<file path="src/rtl/led_pwm_fader_pkg.sv">
// led_pkg: shared constants and types for the LED PWM fader.
//   LED_N          number of LED channels driven by the fader
//   LED_PWM_BITS   default PWM counter width (period = 2^LED_PWM_BITS clocks)
//   LED_STEP_DIV   default clocks per brightness-step tick
//   LED_RISE_STEP  default duty increment per tick while requested on
//   LED_FALL_STEP  default duty decrement per tick while requested off
//   duty_t         duty value at the default PWM width
package led_pkg;

  localparam int LED_N         = 4;
  localparam int LED_PWM_BITS  = 8;
  localparam int LED_STEP_DIV  = 65536;
  localparam int LED_RISE_STEP = 32;
  localparam int LED_FALL_STEP = 4;

  typedef logic [LED_PWM_BITS-1:0] duty_t;

endpackage

</file>
<file path="src/rtl/led_pwm_fader_if.sv">
// led_pwm_fader_if: groups the fader's LED-side signals.
//   led_req  per-LED on request (from the chaser)
//   led_pwm  registered PWM drive to the LEDs
//   busy     high while any channel is still ramping toward its target
// Modports:
//   master  the chaser/board side: drives led_req, observes led_pwm and busy
//   slave   the fader itself: consumes led_req, drives led_pwm and busy
interface led_pwm_fader_if;
  import led_pkg::*;

  logic [LED_N-1:0] led_req;
  logic [LED_N-1:0] led_pwm;
  logic             busy;

  modport master (output led_req, input led_pwm, input busy);
  modport slave  (input led_req, output led_pwm, output busy);

endinterface

</file>
<file path="src/rtl/led_fade_channel.sv">
// led_fade_channel: one LED's brightness ramp and PWM comparator.
// Ports:
//   clk, rstn  clock, asynchronous active-low reset
//   req        registered on-request for this LED
//   tick       one-cycle brightness-step strobe
//   pwm_cnt    shared free-running PWM counter
//   wrap       high in the cycle pwm_cnt is at its maximum
//   led_pwm    registered PWM output bit
//   busy       duty not yet at the target implied by req
// Optional build macro: LED_GAMMA_EN squares the duty before it is used as
// the PWM compare value, giving a perceptually smoother ramp.
module led_fade_channel
  import led_pkg::*;
#(
  parameter int PWM_BITS  = LED_PWM_BITS,
  parameter int RISE_STEP = LED_RISE_STEP,
  parameter int FALL_STEP = LED_FALL_STEP
) (
  input  logic                clk,
  input  logic                rstn,
  input  logic                req,
  input  logic                tick,
  input  logic [PWM_BITS-1:0] pwm_cnt,
  input  logic                wrap,
  output logic                led_pwm,
  output logic                busy
);

  localparam logic [PWM_BITS-1:0] MAX    = '1;
  localparam logic [PWM_BITS:0]   RISE_W = (PWM_BITS+1)'(RISE_STEP);
  localparam logic [PWM_BITS:0]   FALL_W = (PWM_BITS+1)'(FALL_STEP);

  logic [PWM_BITS-1:0] duty;
  logic [PWM_BITS-1:0] shadow;

  // One extra bit of headroom catches the overflow past MAX.
  function automatic logic [PWM_BITS-1:0] sat_add(input logic [PWM_BITS-1:0] d);
    logic [PWM_BITS:0] s;
    s = {1'b0, d} + RISE_W;
    if (s > {1'b0, MAX}) return MAX;
    return s[PWM_BITS-1:0];
  endfunction

  // The extra bit doubles as the borrow flag when the step exceeds duty.
  function automatic logic [PWM_BITS-1:0] sat_sub(input logic [PWM_BITS-1:0] d);
    logic [PWM_BITS:0] s;
    s = {1'b0, d} - FALL_W;
    if (s[PWM_BITS]) return '0;
    return s[PWM_BITS-1:0];
  endfunction

`ifdef LED_GAMMA_EN
  // Square law; MAX is pinned so a fully-on LED stays solidly on.
  function automatic logic [PWM_BITS-1:0] shade(input logic [PWM_BITS-1:0] d);
    logic [2*PWM_BITS-1:0] sq;
    sq = {{PWM_BITS{1'b0}}, d} * {{PWM_BITS{1'b0}}, d};
    if (d == MAX) return MAX;
    return sq[2*PWM_BITS-1:PWM_BITS];
  endfunction
`else
  function automatic logic [PWM_BITS-1:0] shade(input logic [PWM_BITS-1:0] d);
    return d;
  endfunction
`endif

  // Stage: duty ramp, advanced only on tick
  always_ff @(posedge clk or negedge rstn) begin
    if (!rstn) begin
      duty <= '0;
    end else if (tick) begin
      duty <= req ? sat_add(duty) : sat_sub(duty);
    end
  end

  // Stage: shadow compare, reloaded only at period end so a period never glitches
  always_ff @(posedge clk or negedge rstn) begin
    if (!rstn) begin
      shadow <= '0;
    end else if (wrap) begin
      shadow <= shade(duty);
    end
  end

  // Stage: PWM output; MAX forces a full-period high instead of MAX-of-(MAX+1)
  always_ff @(posedge clk or negedge rstn) begin
    if (!rstn) begin
      led_pwm <= 1'b0;
    end else begin
      led_pwm <= (shadow == MAX) ? 1'b1 : (pwm_cnt < shadow);
    end
  end

  assign busy = req ? (duty != MAX) : (duty != '0);

endmodule

</file>
<file path="src/rtl/led_pwm_fader.sv">
// led_pwm_fader: PWM-fades the chaser's LED pattern so the chase leaves a
// trail. Each LED ramps up while requested and fades out once released.
// Ports:
//   clk   clock
//   rstn  asynchronous active-low reset
//   led   led_pwm_fader_if.slave: led_req in, led_pwm and busy out
// Parameters: PWM_BITS (counter width), STEP_DIV (clocks per step tick),
//   RISE_STEP / FALL_STEP (duty change per tick).
// Optional build macro: LED_GAMMA_EN (square-law brightness in each channel).
module led_pwm_fader
  import led_pkg::*;
#(
  parameter int PWM_BITS  = LED_PWM_BITS,
  parameter int STEP_DIV  = LED_STEP_DIV,
  parameter int RISE_STEP = LED_RISE_STEP,
  parameter int FALL_STEP = LED_FALL_STEP
) (
  input  logic           clk,
  input  logic           rstn,
  led_pwm_fader_if.slave led
);

  localparam int                  PRE_W = (STEP_DIV > 1) ? $clog2(STEP_DIV) : 1;
  localparam logic [PRE_W-1:0]    PRE_TOP = PRE_W'(STEP_DIV - 1);
  localparam logic [PWM_BITS-1:0] MAX = '1;

  logic [LED_N-1:0]    req_q;
  logic [PRE_W-1:0]    prescaler;
  logic [PWM_BITS-1:0] pwm_cnt;
  logic                tick;
  logic                wrap;
  logic [LED_N-1:0]    ch_pwm;
  logic [LED_N-1:0]    ch_busy;
  logic                busy;

  assign tick = (prescaler == PRE_TOP);
  assign wrap = (pwm_cnt == MAX);

  // Stage: request capture, step prescaler and PWM counter
  always_ff @(posedge clk or negedge rstn) begin
    if (!rstn) begin
      req_q     <= '0;
      prescaler <= '0;
      pwm_cnt   <= '0;
    end else begin
      req_q     <= led.led_req;
      prescaler <= tick ? '0 : prescaler + PRE_W'(1);
      pwm_cnt   <= pwm_cnt + PWM_BITS'(1);
    end
  end

  for (genvar i = 0; i < LED_N; i++) begin : g_ch
    led_fade_channel #(
      .PWM_BITS  (PWM_BITS),
      .RISE_STEP (RISE_STEP),
      .FALL_STEP (FALL_STEP)
    ) u_ch (
      .clk     (clk),
      .rstn    (rstn),
      .req     (req_q[i]),
      .tick    (tick),
      .pwm_cnt (pwm_cnt),
      .wrap    (wrap),
      .led_pwm (ch_pwm[i]),
      .busy    (ch_busy[i])
    );
  end

  // Stage: registered busy summary
  always_ff @(posedge clk or negedge rstn) begin
    if (!rstn) begin
      busy <= 1'b0;
    end else begin
      busy <= |ch_busy;
    end
  end

  assign led.led_pwm = ch_pwm;
  assign led.busy    = busy;

endmodule
</file>
<file path="src/flat_wrapper.sv">
// flat-port wrapper written by rule: the top's interface ports become plain ports
module led_pwm_fader_flat import led_pkg::*;
#(
  parameter int PWM_BITS  = LED_PWM_BITS,
  parameter int STEP_DIV  = LED_STEP_DIV,
  parameter int RISE_STEP = LED_RISE_STEP,
  parameter int FALL_STEP = LED_FALL_STEP
)
  (clk, rstn, led_led_req, led_led_pwm, led_busy);
  led_pwm_fader_if led_i ();
  input  logic clk;
  input  logic rstn;
  input wire logic [$bits(led_i.led_req)-1:0] led_led_req;
  output wire logic [$bits(led_i.led_pwm)-1:0] led_led_pwm;
  output wire logic [$bits(led_i.busy)-1:0] led_busy;
  assign led_i.led_req = led_led_req;
  assign led_led_pwm = led_i.led_pwm;
  assign led_busy = led_i.busy;
  led_pwm_fader #(.PWM_BITS(PWM_BITS), .STEP_DIV(STEP_DIV), .RISE_STEP(RISE_STEP), .FALL_STEP(FALL_STEP)) u_core (.clk(clk), .rstn(rstn), .led(led_i));
endmodule
</file>
<file path="config.mk">
export PLATFORM = asap7
export DESIGN_NAME = led_pwm_fader_flat
export DESIGN_NICKNAME = d
export VERILOG_FILES = /design/src/rtl/led_pwm_fader_pkg.sv /design/src/rtl/led_pwm_fader_if.sv /design/src/rtl/led_fade_channel.sv /design/src/rtl/led_pwm_fader.sv /design/src/flat_wrapper.sv
export SDC_FILE = /design/constraint.sdc
export NUM_CORES = 1
export LEC_CHECK = 0
export BUFFER_PORTS_ARGS = -buffer_cell BUFx2_ASAP7_75t_R
export CORE_ASPECT_RATIO = 1.2
export CORE_MARGIN = 1.5
export CORE_UTILIZATION = 40
export CORNER = BC
export CTS_CLUSTER_DIAMETER = 10
export CTS_CLUSTER_SIZE = 25
export DETAILED_ROUTE_END_ITERATION = 8
export MAX_ROUTING_LAYER = M5
export PLACE_DENSITY = 0.69
export SYNTH_ARGS = -nofsm -noshare
export SYNTH_HDL_FRONTEND = slang
export SYNTH_SLANG_ARGS = --single-unit
</file>
<file path="constraint.sdc">
# times in ps, capacitances in fF
create_clock -name clk -period 236 [get_ports clk]
set_input_delay 35.4 -clock clk [delete_from_list [all_inputs] [get_ports clk]]
set_output_delay 35.4 -clock clk [all_outputs]
set_load 2 [all_outputs]
</file>
==> flow_metrics.tcl <==
set metrics [dict create \
    status "finished, final reports clean" \
    yosys.area_share.xor_xnor_pct 4.92 \
    overflow 0 \
    worstSetupStartpoint "u_core.prescaler[2]" \
    placedCellCount 659 \
    netlist.area_leader.share_pct 47.1 \
    fin_worst_skew_ps 3.92 \
    std_cell_rows 53 \
    viasPerCell 6.84 \
    wl_mm 1.22 \
    synthArstFlopShare_pct 100 \
    syn_area_per_cell_um2 0.151 \
    routabilityCongestion 0.627 \
    maxCapViolCount 0 \
    fin_total_pwr_w 0.000712 \
    start_util_pct 41.0 \
    yosys.area_share.simple_pct 18.3 \
    drive_gt1_share_pct 24.6 \
    worst_pin_slew_ps 168 \
    leakagePower_nw 39.5 \
    hold_viol_final 0 \
    synthCells 473 \
    firstDrtPassIters 4 \
    worst_setup_path_end_kind "register" \
    ant_nets 0 \
    synth_comb_area_leader "compound AO/OA/AOI/OAI gates" \
    clk_pin_slew_ps 19 \
    yosys_warnings 1 \
    insertion_delay_ps 49 \
    r2r_end "u_core.prescaler[15]" \
    fin_cells 680 \
    final_cell_area_um2 80.3 \
    ff2ff_path_depth 6 \
    synthToLayoutAreaGrowth_pct 12.1 \
    htreeDepth 3 \
    ff2ff_setup_slack_ps 13 \
    whs_ps 1.64 \
    ys.flop_type "DFFASRHQNx1" \
    finalCritPeriodShare_pct 94.3 \
    io_buffers 10 \
    fmax_ghz 4.49 \
    die_area_um2 269 \
    critPathKind "register to register" \
    cts-resized-gates 0 \
    cts_buffers 9 \
    dp_hpwl_um 874 \
    yosysSeqAreaShare_pct 47.1 \
    cts_tree "built" \
    drt_iter0_drc 150 \
    slew_headroom_pct 47.4 \
    synthTopCellsByArea "DFFASRHQNx1 (47%), AOI21x1 (4.6%), OA21x2 (3.8%)" \
    place_area_um2 78.2 \
    yosysTopAreaCell "DFFASRHQNx1" \
    synth.distinct_cells 33 \
    yosys.area_share.adder_pct 0.549 \
    worstPathRequired_ps 272 \
    hold_class "input pin to asynchronous set/reset pin" \
    chipHeight_um 17.7 \
    crit_fanout 10 \
    fin_tns_setup_ps 0 \
    grt_pass1_wl_mm 2.03 \
    grt_pass1_vias 4325 \
    ios 11 \
    cp-start-kind "register" \
    synth-seq-cells 89 \
    synth_compound_area_share_pct 22.6 \
    finalSetupViolations 0 \
    vdd_drop_max_mv 3.59 \
    synthesis.area_um2 71.6 \
    arrival_ps 259 \
    slew_violations 0 \
    rsz0062_at_grt "no" \
    cp-endpoint "u_core.prescaler[15]" \
    p_per_area_nw_per_um2 8860 \
    diodes 0 \
    nets 578 \
    clock_path_buffers 2 \
    vias 4652 \
    r2r_start "u_core.prescaler[2]" \
    coreArea_um2 175 \
    numClockSinks 89 \
    drc 0 \
    post-route-min-period_ps 223 \
    routedWlPerCell_um 1.79 \
    grtUsageTotal_pct 7.49 \
    die_x_um 15.2 \
    cts-root-buf "BUFx4" \
    mostFrequentLayoutCells "DFFASRHQNx1 (89), TIEHIx1 (89), INVx1 (42), OR3x1 (29)" \
    grt_max_degree 90 \
]
area by class of cell:
class | count | area [um2]
tie | 89 | 3.89
tap | 106 | 3.09
multi-input combinational | 306 | 33.2
clock buffer | 11 | 1.39
inverter | 42 | 1.84
fill | 873 | 94.3
clock inverter | 2 | 0.160
sequential | 89 | 33.7
timing repair buffer | 35 | 3.03
per-layer routing:
layer	routed length, um	GRT usage, %	vias to the layer above
M3	663	12.6	194
M1	-	-	1767
M2	462	12.5	2674
M7	0	-	-
M4	71	1.48	17
M5	17	1.28	0
M6	0	-	0
repair_timing:
| item | CTS | global route |
|---|---|---|
| hold endpoints to repair | 4 | 0 |
| endpoints found under the setup margin | 0 | 0 |
| setup buffers | 0 | 0 |
| hold buffers | 8 | 0 |
worst max-delay path, stage by stage, from the launching register on:
cell         delay, ps
DFFASRHQNx1         50
OR5x1               37
OR4x1               31
BUFx6f              19
OR3x1               28
OR2x2               20
XOR2x2              23
synthesized netlist by cell type (14+ instances only):
master       instances
DFFASRHQNx1         89
NAND2x1             21
AND3x1              27
OA21x2              27
INVx1               42
XOR2x2              14
OR3x1               29
NOR2x1              15
BUFx2               31
AOI21x1             28
AO21x1              28
AND2x2              14
cell families after synthesis:
family / Yosys count
flip-flops: 89
AND/OR/NAND/NOR: 142
XOR/XNOR: 22
buffers and inverters: 77
AO/OA/AOI/OAI: 139
adder cells (fa/ha/maj): 3
other: 1
where the power goes:
part           internal (W)  switching [W]   total, W
clock              0.000153       0.000187   0.000340
sequential         0.000327     0.00000379   0.000331
combinational    0.00000965      0.0000319  0.0000416
total              0.000490       0.000222   0.000712
worst min-delay path by stage:
stage                     slack [ps]                             to            from
after floorplan                   18    u_core.g_ch[0].u_ch.duty[0]            rstn
after global placement            37                u_core.req_q[2]  led_led_req[2]
after detailed placement          37                u_core.req_q[2]  led_led_req[2]
after CTS                          6                u_core.req_q[1]  led_led_req[1]
after global routing               4                u_core.req_q[1]  led_led_req[1]
final                              2  u_core.g_ch[1].u_ch.shadow[4]            rstn
per-stage QoR:
step           worst slack, ps  util, %
6_report                  13.5     46.0
5_1_grt                   6.04     46.0
4_1_cts                   14.2     46.0
3_5_place_dp              17.4     44.8
3_3_place_gp              20.2     44.8
2_1_floorplan             5.68        -
flip-flops by register name, summed over array words and instances, names as in the netlist:
register	count
u_core.led.busy	1
u_core.g_ch.u_ch.shadow	28
u_core.req_q	4
u_core.pwm_cnt	8
u_core.prescaler	16
u_core.g_ch.u_ch.duty	28
u_core.g_ch.u_ch.led_pwm	4
(Power assumes the default switching activity.)
